===== src/rtl/z_core_pkg.sv =====
// Shared constants for the z_core memory arbiter: FSM state encodings, master ids
// and the word-address range test used when a request is issued.
package z_core_pkg;

  localparam logic [1:0] ST_IDLE  = 2'd0;
  localparam logic [1:0] ST_ISSUE = 2'd1;
  localparam logic [1:0] ST_WAIT  = 2'd2;
  localparam logic [1:0] ST_RESP  = 2'd3;

  localparam logic M0_ID = 1'b0;
  localparam logic M1_ID = 1'b1;

  // A word address is in range when no bit above the RAM index is set.
  function automatic logic word_in_range(input logic [29:0] word, input int addr_w);
    return (word >> addr_w) == 30'd0;
  endfunction

endpackage


===== src/rtl/z_core_rr_arbiter.sv =====
// Two-way request arbiter: combinational grant plus a round-robin pointer that
// moves to the losing master on every accepted request.
module z_core_rr_arbiter
  import z_core_pkg::*;
(
  input  logic       clk,
  input  logic       reset,
  input  logic [1:0] valid,
  input  logic       fixed_prio,
  input  logic       accept,
  output logic [1:0] grant
);

  logic rr_ptr;

  always_comb begin
    grant = valid;
    if (valid == 2'b11) begin
      grant = (fixed_prio || rr_ptr == M0_ID) ? 2'b01 : 2'b10;
    end
  end

  // NOTE: sequential state uses non-blocking assignments so every flop samples pre-edge values.
  always_ff @(posedge clk) begin
    if (reset) begin
      rr_ptr <= M0_ID;
    end else if (accept) begin
      rr_ptr <= grant[0] ? M1_ID : M0_ID;
    end
  end

endmodule


===== src/rtl/z_core_mem_arbiter.sv =====
// Shares one single-port synchronous RAM between the z_core control unit (M0) and
// the debug/loader port (M1); one outstanding transaction, pulsed responses.
module z_core_mem_arbiter
  import z_core_pkg::*;
#(
  parameter int ADDR_W      = 12,
  parameter int MEM_LATENCY = 1,
  parameter int FIXED_PRIO  = 0
) (
  input  logic              clk,
  input  logic              reset,

  input  logic              m0_req_valid,
  output logic              m0_req_ready,
  input  logic              m0_req_we,
  input  logic [3:0]        m0_req_wstrb,
  input  logic [31:0]       m0_req_addr,
  input  logic [31:0]       m0_req_wdata,
  output logic              m0_resp_valid,
  output logic [31:0]       m0_resp_rdata,
  output logic              m0_resp_err,

  input  logic              m1_req_valid,
  output logic              m1_req_ready,
  input  logic              m1_req_we,
  input  logic [3:0]        m1_req_wstrb,
  input  logic [31:0]       m1_req_addr,
  input  logic [31:0]       m1_req_wdata,
  output logic              m1_resp_valid,
  output logic [31:0]       m1_resp_rdata,
  output logic              m1_resp_err,

  output logic              mem_en,
  output logic              mem_we,
  output logic [3:0]        mem_wstrb,
  output logic [ADDR_W-1:0] mem_addr,
  output logic [31:0]       mem_wdata,
  input  logic [31:0]       mem_rdata
);

  localparam int CNT_W = (MEM_LATENCY > 1) ? $clog2(MEM_LATENCY) : 1;

  logic [1:0]       state;
  logic [1:0]       grant;
  logic             idle;
  logic             accept;
  logic             sel_id;
  logic             in_range;
  logic             resp_live;
  logic [CNT_W-1:0] lat_cnt;

  logic             id_q;
  logic             we_q;
  logic [3:0]       wstrb_q;
  logic [29:0]      word_q;
  logic [31:0]      wdata_q;

  logic [1:0][31:0] rdata_q;
  logic [1:0]       err_q;

  // Byte offset within a word never reaches the RAM.
  logic             unused_addr_lsbs;
  assign unused_addr_lsbs = ^{m0_req_addr[1:0], m1_req_addr[1:0]};

  z_core_rr_arbiter u_arb (
    .clk        (clk),
    .reset      (reset),
    .valid      ({m1_req_valid, m0_req_valid}),
    .fixed_prio (FIXED_PRIO != 0),
    .accept     (accept),
    .grant      (grant)
  );

  // Reset is synchronous, so the strobes are also masked while it is held.
  assign idle         = (state == ST_IDLE) && !reset;
  assign m0_req_ready = idle && grant[0];
  assign m1_req_ready = idle && grant[1];
  assign accept       = (m0_req_valid && m0_req_ready) || (m1_req_valid && m1_req_ready);
  assign sel_id       = grant[1] ? M1_ID : M0_ID;
  assign in_range     = word_in_range(word_q, ADDR_W);

  // NOTE: request latches have no reset; they are only read after a handshake reloads them.
  always_ff @(posedge clk) begin
    if (accept) begin
      id_q <= sel_id;
      if (sel_id == M1_ID) begin
        we_q    <= m1_req_we;
        wstrb_q <= m1_req_wstrb;
        word_q  <= m1_req_addr[31:2];
        wdata_q <= m1_req_wdata;
      end else begin
        we_q    <= m0_req_we;
        wstrb_q <= m0_req_wstrb;
        word_q  <= m0_req_addr[31:2];
        wdata_q <= m0_req_wdata;
      end
    end
  end

  always_ff @(posedge clk) begin
    if (reset) begin
      state   <= ST_IDLE;
      lat_cnt <= '0;
      rdata_q <= '0;
      err_q   <= '0;
    end else begin
      case (state)
        ST_IDLE: begin
          if (accept) state <= ST_ISSUE;
        end
        ST_ISSUE: begin
          if (!in_range) begin
            rdata_q[id_q] <= '0;
            err_q[id_q]   <= 1'b1;
            state         <= ST_RESP;
          end else begin
            lat_cnt <= CNT_W'(MEM_LATENCY - 1);
            state   <= ST_WAIT;
          end
        end
        ST_WAIT: begin
          if (lat_cnt == '0) begin
            rdata_q[id_q] <= we_q ? 32'd0 : mem_rdata;
            err_q[id_q]   <= 1'b0;
            state         <= ST_RESP;
          end else begin
            lat_cnt <= lat_cnt - CNT_W'(1);
          end
        end
        ST_RESP: state <= ST_IDLE;
        default: state <= ST_IDLE;
      endcase
    end
  end

  assign mem_en    = (state == ST_ISSUE) && in_range && !reset;
  assign mem_we    = mem_en && we_q;
  assign mem_wstrb = mem_we ? wstrb_q : 4'b0000;
  assign mem_addr  = word_q[ADDR_W-1:0];
  assign mem_wdata = wdata_q;

  assign resp_live     = (state == ST_RESP) && !reset;
  assign m0_resp_valid = resp_live && (id_q == M0_ID);
  assign m1_resp_valid = resp_live && (id_q == M1_ID);
  assign m0_resp_rdata = rdata_q[0];
  assign m1_resp_rdata = rdata_q[1];
  assign m0_resp_err   = err_q[0];
  assign m1_resp_err   = err_q[1];

endmodule

===== config.mk =====
export PLATFORM = asap7
export DESIGN_NAME = z_core_mem_arbiter
export DESIGN_NICKNAME = d
export VERILOG_FILES = /design/src/rtl/z_core_pkg.sv /design/src/rtl/z_core_rr_arbiter.sv /design/src/rtl/z_core_mem_arbiter.sv
export SDC_FILE = /design/constraint.sdc
export NUM_CORES = 1
export LEC_CHECK = 0
export BUFFER_PORTS_ARGS = -buffer_cell BUFx2_ASAP7_75t_R
export CORE_UTILIZATION = 35
export CORNER = BC
export DETAILED_ROUTE_END_ITERATION = 10
export PLACE_DENSITY = 0.61
export SLEW_MARGIN = 0
export SYNTH_ARGS = -nofsm -noshare
export SYNTH_HDL_FRONTEND = slang
export SYNTH_SLANG_ARGS = --single-unit

===== constraint.sdc =====
# times in ps, capacitances in fF
create_clock -name clk -period 232 [get_ports clk]
set_input_delay 23.2 -clock clk [delete_from_list [all_inputs] [get_ports clk]]
set_output_delay 23.2 -clock clk [all_outputs]
set_load 2 [all_outputs]

**Word-level counts from Yosys, hierarchy flattened**

Cells that the tools add are included.

- ROM bits: 0
- Latch bits: 0
- Output and inout bits: 120
- RAM bits: 0
- Word-level logic and storage cells: 76
- Memories: 0
- Flip-flop bits (word level): 138

- Add/subtract/negate cells: 1
- Multiplexer cells: 28
- Equal/unequal tests: 8
- Divide/modulo/power cells: 0
- Order comparisons: 2
- Bitwise logic cells: 6
- Shift-type cells: 0
- Reduce and logical (&&, ||, !) cells: 20
- $mul: 0

Operator list:

| operator | number |
|---|---|
| 64-bit two-way mux | 2 |
| 64-bit case mux with 2 select lines | 1 |
| 32-bit two-way mux | 3 |
| 64-bit bitwise AND | 1 |
| 64-bit bitwise mux | 1 |
| 64-bit inverter | 1 |
| 32-bit demux with 1-bit select | 1 |
| 30-bit zero test | 1 |
| 30-bit two-way mux | 1 |
| 1-bit logical AND | 12 |
| 2-bit two-way mux | 6 |
| 4-bit two-way mux | 2 |
| 2-bit inequality test (second input constant) | 4 |
| 2-bit case mux with 4 select lines | 1 |
| 1-bit two-way mux | 7 |
| 2-bit equality test (second input constant) | 3 |
| 2-bit case mux with 2 select lines | 1 |
| 2-bit AND reduction | 2 |
| 3-bit AND reduction | 1 |
| 2-bit bitwise AND | 1 |
| 2-bit by 1-bit equality test with 1-bit output (second input constant) | 1 |
| 2-bit zero test | 1 |
| 1-bit by 2-bit < comparator with 1-bit output (second input constant) | 1 |
| 2-bit inverter | 1 |
| other kinds (9) | 9 |

**Logic depth before layout (Yosys ltp)**

Gate-level depths: netlist of the first run.

- Depth after elaboration: 8
- Gate-level depth with buffers: 7
- Mapped depth without buffers: 4

**Hierarchy**

A second synthesis of the first run with hierarchy kept.

- Cell total of the unflattened synthesis: 741
- Area, all modules: 90.877 µm²

By module, submodules not included:

| module | area each (µm²) | instances | cells an instance |
|---|---|---|---|
| z_core_mem_arbiter | 89.886 | 1 | 732 |
| z_core_rr_arbiter | 0.991 | 1 | 9 |

**Least setup slack after synthesis of the first run**

No wires, ideal clock.

- Kind: register to register
- Start: reg state[1]
- End: reg rdata_q, in the netlist m1_resp_rdata[10]
- Stages on the path, launching flop included: 7
- Data arrival time: 160.8 ps
- Library setup time: 15.3 ps
- Buffers on the path: 2
- Path slack: 55.9 ps
- Path through: DFFHQNx1 BUFx6f INVx1 AND2x2 AND3x2 BUFx2 AO32x2

- Cells in the longest elaborated chain, start to end: 3

Ends and longest elaborated chain:

| what | line | source |
|---|---|---|
| start: declaration | z_core_mem_arbiter.sv:43 | `logic [1:0] state;` |
| start signal: assignment | z_core_mem_arbiter.sv:102 | `state <= ST_IDLE;` |
| start signal: assignment | z_core_mem_arbiter.sv:109 | `if (accept) state <= ST_ISSUE;` |
| start signal: assignment | z_core_mem_arbiter.sv:115 | `state <= ST_RESP;` |
| 2-bit by 1-bit equality test with 1-bit output or 2-bit equality test (tied branches) | z_core_mem_arbiter.sv:107 | `case (state)` |
| 2-bit inequality test (no source line) or 2-bit nonzero test (tied branches) | - |  |
| 3-bit AND reduction (no source line) | - |  |
| end signal: indexed assignment | z_core_mem_arbiter.sv:123 | `rdata_q[id_q] <= we_q ? 32'd0 : mem_rdata;` |
| end: declaration | z_core_mem_arbiter.sv:58 | `logic [1:0][31:0] rdata_q;` |

Several ways; a longest one is shown, not always the timed one.
A chain may end at the register's enable or synchronous reset.

**Worst setup path after layout of the first run**

- Start: reg word_q[21]
- End: out mem_en

- Cells in the longest elaborated chain, start to end: 3

Ends and longest elaborated chain:

| what | line | source |
|---|---|---|
| start: declaration | z_core_mem_arbiter.sv:55 | `logic [29:0] word_q;` |
| start signal: assignment | z_core_mem_arbiter.sv:89 | `word_q <= m1_req_addr[31:2];` |
| start signal: assignment | z_core_mem_arbiter.sv:94 | `word_q <= m0_req_addr[31:2];` |
| 30-bit zero test | z_core_pkg.sv:15 | `return (word >> addr_w) == 30'd0;` |
| 1-bit logical AND (2 in series) | z_core_mem_arbiter.sv:136 | `assign mem_en = (state == ST_ISSUE) && in_range && !reset;` |
| end: declaration | z_core_mem_arbiter.sv:33 | `output logic mem_en,` |

Every way passes these cells.

==> flow_metrics.py, run 1 <==
metrics = {
    "pwr": {
        "ir_drop_v": 0.00906,
        "powerDensity_nw_per_um2": 32900,
        "p_leak_nw": 87.7,
    },
    "critical_path": {
        "max_stage_delay_ps": 41,
        "critical_path_class": "reg -> out",
        "cp_data_required_time_ps": 209,
        "path_max_fanout": 2,
        "start_kind": "flop",
        "crit_family": "simple AND/OR/NAND/NOR gates",
        "cp-end-kind": "output pin",
        "cp.arrival_ps": 204,
        "cp-startpoint": "word_q[21]",
        "cp_slowest_cell": "DFFHQNx1",
        "r2r_start": "state[1]",
        "cp_common_cell": "AND4x1",
        "path_buf_inv": 1,
        "cp_cell_sequence": "AND4x1 > AND4x2 > AND4x1 > BUFx3",
    },
    "synthesis": {
        "synth_cells": 748,
        "ys_seq_area_share_pct": 43.1,
        "ys.flop_type": "DFFHQNx1",
        "synth_fp_nets": 922,
        "synth_area_per_cell_um2": 0.124,
        "synth_top_area_share_pct": 43.1,
        "syn_area_um2": 92.6,
        "synth_cell_type_count": 28,
        "synthTopCellsByCount": "DFFHQNx1, INVx1, AND3x1",
        "synthTopCellsByArea": "DFFHQNx1, AO32x2, OA21x2, AND3x1, AO21x1",
        "async_flop_share_pct": 0,
        "yosys.area.top_type": "DFFHQNx1",
        "yosys_register_bits": 137,
        "synth.most_common_cell": "DFFHQNx1",
        "yosys_warnings": 1,
    },
    "floorplanning": {
        "rows": 59,
        "dieArea_um2": 334,
        "die_h_um": 18.3,
        "start_util_pct": 35.9,
        "io_pins": 294,
        "die_w_um": 18.3,
        "coreArea_um2": 258,
    },
    "clock_network": {
        "clk_pin_slew_worst_paths_ps": 12,
        "ctsLongestPathBuffers": 2,
        "cts_tree": "built",
        "cts_sinks": 137,
        "h-tree-depth": 4,
        "root_buffer": "BUFx4",
        "cts-buffers-inserted": 17,
        "insertion_delay_ps": 62,
    },
    "timing": {
        "rsz0062_at_grt": "true",
        "hold_viol": 0,
        "setup_viol": 0,
        "relSlewSlack_pct": 64.4,
        "timing.final.ws_setup_ps": 5.10,
        "slew_viol_final": 0,
        "fmax_mhz": 4410,
        "finClkSkew_ps": 4.19,
        "fin_crit_ps": 227,
        "finalCritPeriodShare_pct": 97.8,
        "worst_slew_pin_slew_ps": 114,
    },
    "detailed_routing": {
        "via_per_inst": 6.22,
        "m4_length_um": 315,
        "drt_iter0_markers": 154,
        "routed.top_layer": "M5",
        "drtAntennaViolNets": 0,
        "m3_length_um": 1040,
        "drc": 0,
        "route.vias.total": 8429,
        "routed_wl_um": 2440,
        "wl_m2_um": 966,
        "wire_per_inst_um": 1.80,
        "dr.pass1.iters": 4,
    },
    "global_routing": {
        "grt_usage_pct": 8.77,
        "grt_pass1_vias": 8090,
        "grt_pass1_wl_um": 3890,
        "grt_max_degree": 75,
        "gr-total-overflow": 0,
    },
    "placed_design": {
        "io_buffers": 289,
        "place_inst": 1095,
        "place_ws_ps": 20.7,
        "place_congestion": 0.545,
        "dp_hpwl_um": 1690,
    },
    "final_layout": {
        "num-fill-cells": 1330,
        "antenna_cells": 0,
        "stdcell_count": 1356,
        "drive_gt1_share_pct": 59.8,
        "area_delta_synth_final_pct": 47.8,
        "nets": 1399,
    },
    "outcome": {
        "status": "completed",
    },
    "run": {
        "cap_violations": 0,
    },
    "min_path": {
        "hold_class": "in -> reg",
        "min_from": "m1_req_addr[30]",
    },
}
[logic make-up (layout without fill, tap and decap cells)]
kind of cell	after synthesis	count (layout)	share of synthesized area (%)
AND/OR/NAND/NOR	205	205	19.7
buffers and inverters	195	685	12.9
AO/OA/AOI/OAI	210	210	24.1
XOR/XNOR	1	1	0.189
flip-flops	137	137	43.1
[stage by stage]
stage | setup TNS, ps | util (%) | hold WS, ps | instance area, um2 | total power (W)
floorplan | 0 | - | 35.1 | 92.6 | 0.00292
CTS | -7.66 | 52.8 | 0.0549 | 136 | 0.00452
global route | -10.8 | 53.0 | 0.0872 | 137 | 0.00465
finish | 0 | 53.0 | 2.64 | 137 | 0.00451
detailed placement | 0 | 43.6 | 43.3 | 112 | 0.00315
global placement | 0 | 43.6 | 42.7 | 112 | 0.00315
[per-layer routing]
layer,track usage [%],up-vias
M2,19.4,4325
M7,0,-
M5,3.32,0
M6,0,0
M1,-,3453
M3,15.5,521
M4,5.21,130
[worst paths after layout]
| path | endpoint | slack, ps | depth (start not counted) |
|---|---|---|---|
| min reg2reg | mem_wdata[15] | 45 | 2 |
| max reg2reg | m1_resp_rdata[9] | 21 | 6 |
| max | mem_en | 5 | 4 |
| min | word_q[28] | 3 | 4 |
[tightest hold or removal path: cells and delay by family]
kind                   cells  cell delay (ps)
and+or+nand+nor            1               11
AOI/OAI and AO/OA          2               30
buffers and inverters      1               10
[final cells by class]
class	instances	area, um2	area share [%]
clock inverter	6	0.802	0.586
multi-input combinational	416	40.9	29.9
clock buffer	26	6.33	4.62
inverter	119	5.23	3.82
sequential	137	40.0	29.2
timing repair buffer	534	40.2	29.3
tap	118	3.44	2.51
[layout by cell type, fill, tap and decap left out]
cell	netlist	routed
NAND3x2	0	1
AND3x1	72	72
INVx5	0	1
INVx6	0	2
AO21x2	2	2
OR4x1	1	1
INVx2	1	2
AND4x1	7	6
OAI21x1	1	1
AO32x2	54	54
AOI21x1	2	2
BUFx24	0	5
OA21x2	67	67
BUFx2	52	499
BUFx12	0	3
OR3x4	0	1
BUFx6f	14	12
INVx1	118	117
BUFx3	10	24
BUFx10	0	16
AND2x2	36	36
AO21x1	69	69
OR3x1	4	3
DFFHQNx1	137	135
NAND2x1	69	69
OAI22x1	1	1
AO32x1	12	12
BUFx4	0	1
NOR2x1	9	9
AND4x2	1	2
AND3x2	1	1
NAND2x2	2	2
OR2x2	2	2
DFFHQNx2	0	2
OA211x2	2	2
INVx3	0	2
CKINVDCx5p33	0	1
XNOR2x1	1	1
[report_power, final]
group	internal (W)	leakage, nW	switching, W
Combinational	0.000906	59.6	0.000805
Clock	0.000803	6.69	0.000398
Sequential	0.00140	21.4	0.000193
[timing repair]
action                     CTS  global route
setup endpoints to repair    6             7
hold buffers               210             5
setup buffers               12             2
gates resized for setup      9             3
hold endpoints to repair   135             7
pin swaps                    5             2
[registers in the layout, summed over array words and instances, names as in the netlist]
register / cells
err_q: 2
id_q: 1
m0_resp_rdata: 32
m1_resp_rdata: 32
mem_wdata: 32
state: 2
u_arb.rr_ptr: 1
we_q: 1
word_q: 30
wstrb_q: 4
Power figures use the tool's default switching activity.
==> run 2, diff against run 1 <==
--- a/config.mk
+++ b/config.mk
@@ -5,7 +5,7 @@
 export SDC_FILE = /design/constraint.sdc
 export NUM_CORES = 1
 export LEC_CHECK = 0
-export BUFFER_PORTS_ARGS = -buffer_cell BUFx2_ASAP7_75t_R
+export BUFFER_PORTS_ARGS = -buffer_cell BUFx4_ASAP7_75t_R
 export CORE_UTILIZATION = 35
 export CORNER = BC
 export DETAILED_ROUTE_END_ITERATION = 10
==> constraint.sdc (replaced) <==
# times in ps, capacitances in fF
create_clock -name clk -period 270 [get_ports clk]
set_input_delay 27 -clock clk [delete_from_list [all_inputs] [get_ports clk]]
set_output_delay 27 -clock clk [all_outputs]
set_load 2 [all_outputs]
==> flow_metrics.py, run 2 (synthesis gave the netlist of run 1 again) <==
metrics = {
    "final_layout": {
        "nets": 1267,
        "drive_gt1_share_pct": 54.6,
        "antenna_cells": 0,
        "most-common-layout-cells": "BUFx4, DFFHQNx1, INVx1, BUFx2, AND3x1",
        "fin_area_um2": 134,
        "final_common_cell": "BUFx4",
        "fin_util_pct": 52.0,
        "area_delta_synth_final_pct": 45.0,
    },
    "pwr": {
        "switchingPower_w": 0.00117,
        "internal_power_w": 0.00262,
        "powerDensity_nw_per_um2": 28200,
        "p_seq_share_pct": 36.5,
        "switching_share_pct": 30.9,
        "p_comb_share_pct": 38.4,
        "p_leak_nw": 90.0,
        "ir_drop_v": 0.00789,
        "clkPwrFrac_pct": 25.0,
    },
    "critical_path": {
        "crit_path_end": "mem_wstrb[3]",
        "cp-end-kind": "output pin",
        "cp_data_required_time_ps": 243,
        "r2r_start": "state[0]",
        "r2r-end": "mem_wdata[15]",
        "cp.arrival_ps": 225,
        "cp-startpoint": "state[0]",
        "start_kind": "flop",
        "path_max_fanout": 7,
        "ff2ff_path_depth": 5,
        "r2r_setup_slack_ps": 59,
        "critical_path_class": "reg -> out",
    },
    "detailed_routing": {
        "drt_iter0_markers": 189,
        "routed_wl_um": 2430,
        "wire_per_inst_um": 1.98,
        "drtAntennaViolNets": 0,
        "dr.pass1.iters": 4,
        "drc": 0,
        "route.vias.total": 7743,
        "via_per_inst": 6.33,
    },
    "floorplanning": {
        "dieArea_um2": 334,
        "coreArea_um2": 258,
        "start_util_pct": 35.9,
        "die_w_um": 18.3,
        "rows": 59,
        "die_h_um": 18.3,
        "io_pins": 294,
    },
    "timing": {
        "hold_viol": 0,
        "rsz0062_at_grt": "false",
        "worst_slew_pin_slew_ps": 144,
        "finalCritPeriodShare_pct": 93.2,
        "timing.final.ws_setup_ps": 18.3,
        "finClkSkew_ps": 3.55,
        "slew_viol_final": 0,
        "relSlewSlack_pct": 55.0,
        "fin_tns_setup_ps": 0,
        "setup_viol": 0,
        "fmax_mhz": 3970,
        "fin_crit_ps": 252,
    },
    "placed_design": {
        "place_congestion": 0.541,
        "io_buffers": 289,
        "place_ws_ps": 54.5,
        "place_area_um2": 121,
        "dp_hpwl_um": 1750,
    },
    "clock_network": {
        "post_cts_resized": 0,
        "h-tree-depth": 4,
        "clk_pin_slew_worst_paths_ps": 11,
        "insertion_delay_ps": 61,
        "cts_tree": "built",
        "cts-buffers-inserted": 17,
        "ctsLongestPathBuffers": 2,
        "post-cts-setup-buffers": 0,
        "postCtsHoldBufs": 98,
        "cts_sinks": 137,
        "root_buffer": "BUFx4",
    },
    "global_routing": {
        "grt_max_degree": 70,
        "busiest_layer": "M2",
        "gr-total-overflow": 0,
        "use_m4_pct": 5.41,
        "grt.m2_usage_pct": 19.3,
        "grt_pass1_wl_um": 3780,
        "m3_usage_pct": 15.2,
        "grt_usage_pct": 8.69,
        "grt_pass1_vias": 7338,
    },
    "min_path": {
        "hold_class": "in -> reg",
        "min_from": "m0_req_we",
    },
    "outcome": {
        "status": "completed",
    },
    "run": {
        "cap_violations": 0,
    },
}
==> run 2: cell types whose count changed in the layout (fill, tap and decap cells not counted), sizes merged <==
cell,previous run,this run
BUF,560,427
INV,124,125
==> run 2: area by class of cell <==
class | count | area, um2
clock buffer | 25 | 5.57
clock inverter | 7 | 0.933
fill | 1346 | 124
inverter | 119 | 5.23
multi-input combinational | 416 | 40.8
sequential | 137 | 39.9
tap | 118 | 3.44
timing repair buffer | 402 | 38.3
==> run 2: power by group through the flow <==
stage	clock, W	combinational (W)	sequential, W
finish	0.000948	0.00146	0.00138
global route	0.000985	0.00153	0.00140
floorplan	0	0.00113	0.00138
global placement	0	0.00143	0.00141
CTS	0.000962	0.00147	0.00139
detailed placement	0	0.00143	0.00141
==> run 2: worst min path at each step <==
| stage | end | slack (ps) | depth (start not counted) |
|---|---|---|---|
| 2_1_floorplan | state[0] | 39 | 2 |
| 3_3_place_gp | word_q[26] | 45 | 2 |
| 3_5_place_dp | word_q[18] | 45 | 2 |
| 4_1_cts | word_q[26] | 0.1 | 3 |
| 5_1_grt | wstrb_q[1] | 1 | 3 |
| 6_report | we_q | 3 | 3 |
==> run 2: metal layers <==
layer / vias to the layer above / wire [um]
M7: - / 0
M6: 0 / 0
M5: 0 / 122
M4: 126 / 305
M3: 453 / 1030
M2: 3974 / 967
M1: 3190 / -
==> run 2: worst max-delay path, stage by stage (launching register included) <==
cell	delay (ps)
DFFHQNx1	61
NOR2x1	22
AND3x1	19
NAND3x1	27
NOR2x1	11
BUFx4	21
==> run 2: through the flow <==
step | std cells | hold WS (ps) | total power [W]
2_1_floorplan | 748 | 38.9 | 0.00251
3_3_place_gp | 1093 | 44.6 | 0.00284
3_5_place_dp | 1093 | 44.6 | 0.00284
4_1_cts | 1223 | 0.0955 | 0.00382
5_1_grt | 1224 | 1.02 | 0.00391
6_report | 1224 | 2.84 | 0.00379
==> run 3, diff against run 2 <==
--- a/config.mk
+++ b/config.mk
@@ -5,11 +5,12 @@
 export SDC_FILE = /design/constraint.sdc
 export NUM_CORES = 1
 export LEC_CHECK = 0
+export ABC_AREA = 1
 export BUFFER_PORTS_ARGS = -buffer_cell BUFx4_ASAP7_75t_R
 export CORE_UTILIZATION = 35
 export CORNER = BC
 export DETAILED_ROUTE_END_ITERATION = 10
-export PLACE_DENSITY = 0.61
+export PLACE_DENSITY = 0.59
 export SLEW_MARGIN = 0
 export SYNTH_ARGS = -nofsm -noshare
 export SYNTH_HDL_FRONTEND = slang
==> flow_metrics.py, run 3 <==
metrics = {
    "final_layout": {
        "drive_gt1_share_pct": 41.7,
        "nets": 1439,
        "area_delta_synth_final_pct": 40.6,
        "num-fill-cells": 1592,
        "antenna_cells": 0,
        "most-common-layout-cells": "BUFx4, DFFHQNx1, AO21x1, INVx1, BUFx2",
        "final_common_cell": "BUFx4",
    },
    "critical_path": {
        "r2r_start": "u_arb.rr_ptr",
        "cp-startpoint": "state[1]",
        "path_max_fanout": 6,
        "max_stage_delay_ps": 45,
        "cp.arrival_ps": 228,
        "cp-end-kind": "output pin",
        "cp_slowest_cell": "DFFHQNx1",
        "r2r_setup_slack_ps": 55,
        "crit_family": "simple AND/OR/NAND/NOR gates",
        "r2r-end": "word_q[16]",
        "critical_path_class": "reg -> out",
        "start_kind": "flop",
        "cp_num_cells": 7,
        "cp_data_required_time_ps": 243,
        "crit_path_end": "mem_wstrb[2]",
        "ff2ff_path_depth": 5,
        "path_buf_inv": 2,
        "cp_cell_sequence": "INVx2 > NOR2x2 > NAND2x1 > OR4x1 > NOR2x1 > AND2x2 > BUFx4",
    },
    "floorplanning": {
        "rows": 64,
        "die_w_um": 19.5,
        "io_pins": 294,
        "dieArea_um2": 379,
        "die_h_um": 19.5,
        "start_util_pct": 35.5,
        "coreArea_um2": 300,
    },
    "timing": {
        "timing.final.ws_setup_ps": 14.7,
        "setup_viol": 0,
        "slew_viol_final": 0,
        "worst_slew_pin_slew_ps": 136,
        "relSlewSlack_pct": 57.5,
        "finalCritPeriodShare_pct": 94.6,
        "finClkSkew_ps": 3.34,
        "fin_crit_ps": 255,
        "fin_tns_setup_ps": 0,
        "hold_viol": 0,
        "fmax_mhz": 3920,
        "rsz0062_at_grt": "false",
    },
    "outcome": {
        "status": "completed",
    },
    "synthesis": {
        "yosys.area_share.simple_pct": 27.2,
        "synth_xor_area_share_pct": 0,
        "synth_cells": 918,
        "synth_fp_nets": 1092,
        "yosys_register_bits": 137,
        "ys.flop_type": "DFFHQNx1",
        "syn_area_um2": 107,
        "synthTopCellsByCount": "DFFHQNx1, AO21x1, INVx1",
        "ys_seq_area_share_pct": 37.4,
        "synth_area_per_cell_um2": 0.116,
        "yosys_warnings": 1,
        "synth_cell_type_count": 22,
        "synthAdderAreaFrac_pct": 0,
        "synthTopCellsByArea": "DFFHQNx1, AO21x1, AOI21x1, NOR2x1, AND2x2",
        "yosys.area.top_type": "DFFHQNx1",
        "synth_comb_area_leader": "simple AND/OR/NAND/NOR gates",
        "async_flop_share_pct": 0,
        "synth_compound_area_share_pct": 23.6,
        "synth.most_common_cell": "DFFHQNx1",
        "synth_top_area_share_pct": 37.4,
    },
    "detailed_routing": {
        "route.vias.total": 8633,
        "via_per_inst": 6.14,
        "wire_per_inst_um": 1.90,
        "drt_iter0_markers": 170,
        "routed_wl_um": 2670,
        "dr.pass1.iters": 4,
        "drtAntennaViolNets": 0,
        "drc": 0,
    },
    "clock_network": {
        "ctsLongestPathBuffers": 2,
        "clk_pin_slew_worst_paths_ps": 12,
        "cts_tree": "built",
        "insertion_delay_ps": 62,
        "cts_sinks": 137,
        "cts-buffers-inserted": 17,
        "h-tree-depth": 4,
        "root_buffer": "BUFx4",
    },
    "min_path": {
        "min_from": "mem_rdata[29]",
        "hold_class": "in -> reg",
    },
    "global_routing": {
        "gr-total-overflow": 0,
        "grt_usage_pct": 8.58,
        "grt_pass1_wl_um": 4170,
        "grt_max_degree": 69,
        "grt_pass1_vias": 8424,
    },
    "pwr": {
        "clkPwrFrac_pct": 29.2,
        "p_leak_nw": 101,
        "ir_drop_v": 0.00586,
        "p_seq_share_pct": 34.3,
        "switchingPower_w": 0.00119,
        "powerDensity_nw_per_um2": 25000,
        "internal_power_w": 0.00256,
        "p_comb_share_pct": 36.5,
        "switching_share_pct": 31.8,
    },
    "placed_design": {
        "dp_hpwl_um": 1920,
        "io_buffers": 289,
        "place_ws_ps": 47.8,
        "place_congestion": 0.543,
    },
    "run": {
        "cap_violations": 0,
    },
}
[run 3: power groups by stage]
stage	clock network (W)	logic (W)	registers (W)
CTS	0.00111	0.00138	0.00129
global route	0.00113	0.00144	0.00130
global placement	0	0.00135	0.00131
detailed placement	0	0.00135	0.00131
floorplan	0	0.000992	0.00130
finish	0.00110	0.00137	0.00129
[run 3: worst min path at each step]
stage,end,cells after the start
2_1_floorplan,err_q[0],1
3_3_place_gp,err_q[0],1
4_1_cts,m0_resp_rdata[29],4
5_1_grt,m0_resp_rdata[0],4
3_5_place_dp,err_q[0],1
6_report,m0_resp_rdata[29],4
[run 3: per-stage QoR]
step | std cells | power [W] | utilization (%) | hold slack [ps] | instance area [um2]
after floorplan | 918 | 0.00230 | - | 40.5 | 107
after global placement | 1276 | 0.00266 | 45.1 | 42.2 | 136
after detailed placement | 1276 | 0.00266 | 45.1 | 42.0 | 136
after CTS | 1405 | 0.00378 | 49.9 | 0.650 | 150
after global routing | 1406 | 0.00387 | 50.0 | 0.0178 | 150
final | 1406 | 0.00376 | 50.0 | 2.40 | 150
[run 3: kinds of logic after synthesis]
kind of cell / after synthesis
compound gates: 242
buf+inv: 208
flops: 137
simple gates: 331
[run 3: what timing repair did]
| item | in CTS | in global routing |
|---|---|---|
| setup buffers | 0 | 0 |
| endpoints found under the hold margin | 118 | 1 |
| resized for setup | 0 | 1 |
| setup endpoints to repair | 0 | 4 |
| hold buffers | 97 | 1 |
[run 3: routing by layer]
metal / track usage (%) / wire [um] / share of wire (%)
M3: 15.4 / 1150 / 43
M6: 0 / 0 / 0
M2: 18.7 / 1060 / 40
M7: 0 / 0 / 0
M5: 3.53 / 146 / 5.5
M4: 4.76 / 309 / 12
[run 3: tightest hold or removal path, delay by kind of cell]
family / cells / cell delay, ps
AND/OR/NAND/NOR: 2 / 25
buffers and inverters: 1 / 16
AO/OA/AOI/OAI: 1 / 8
[run 3: final cells by class]
cell class	count	area, um2	area share (%)
Clock buffer	27	6.81	4.53
Clock inverter	5	0.525	0.349
Inverter	126	5.57	3.71
Multi-Input combinational cell	573	54.3	36.2
Sequential cell	137	40.0	26.6
Tap cell	128	3.73	2.49
Timing Repair Buffer	410	39.3	26.2
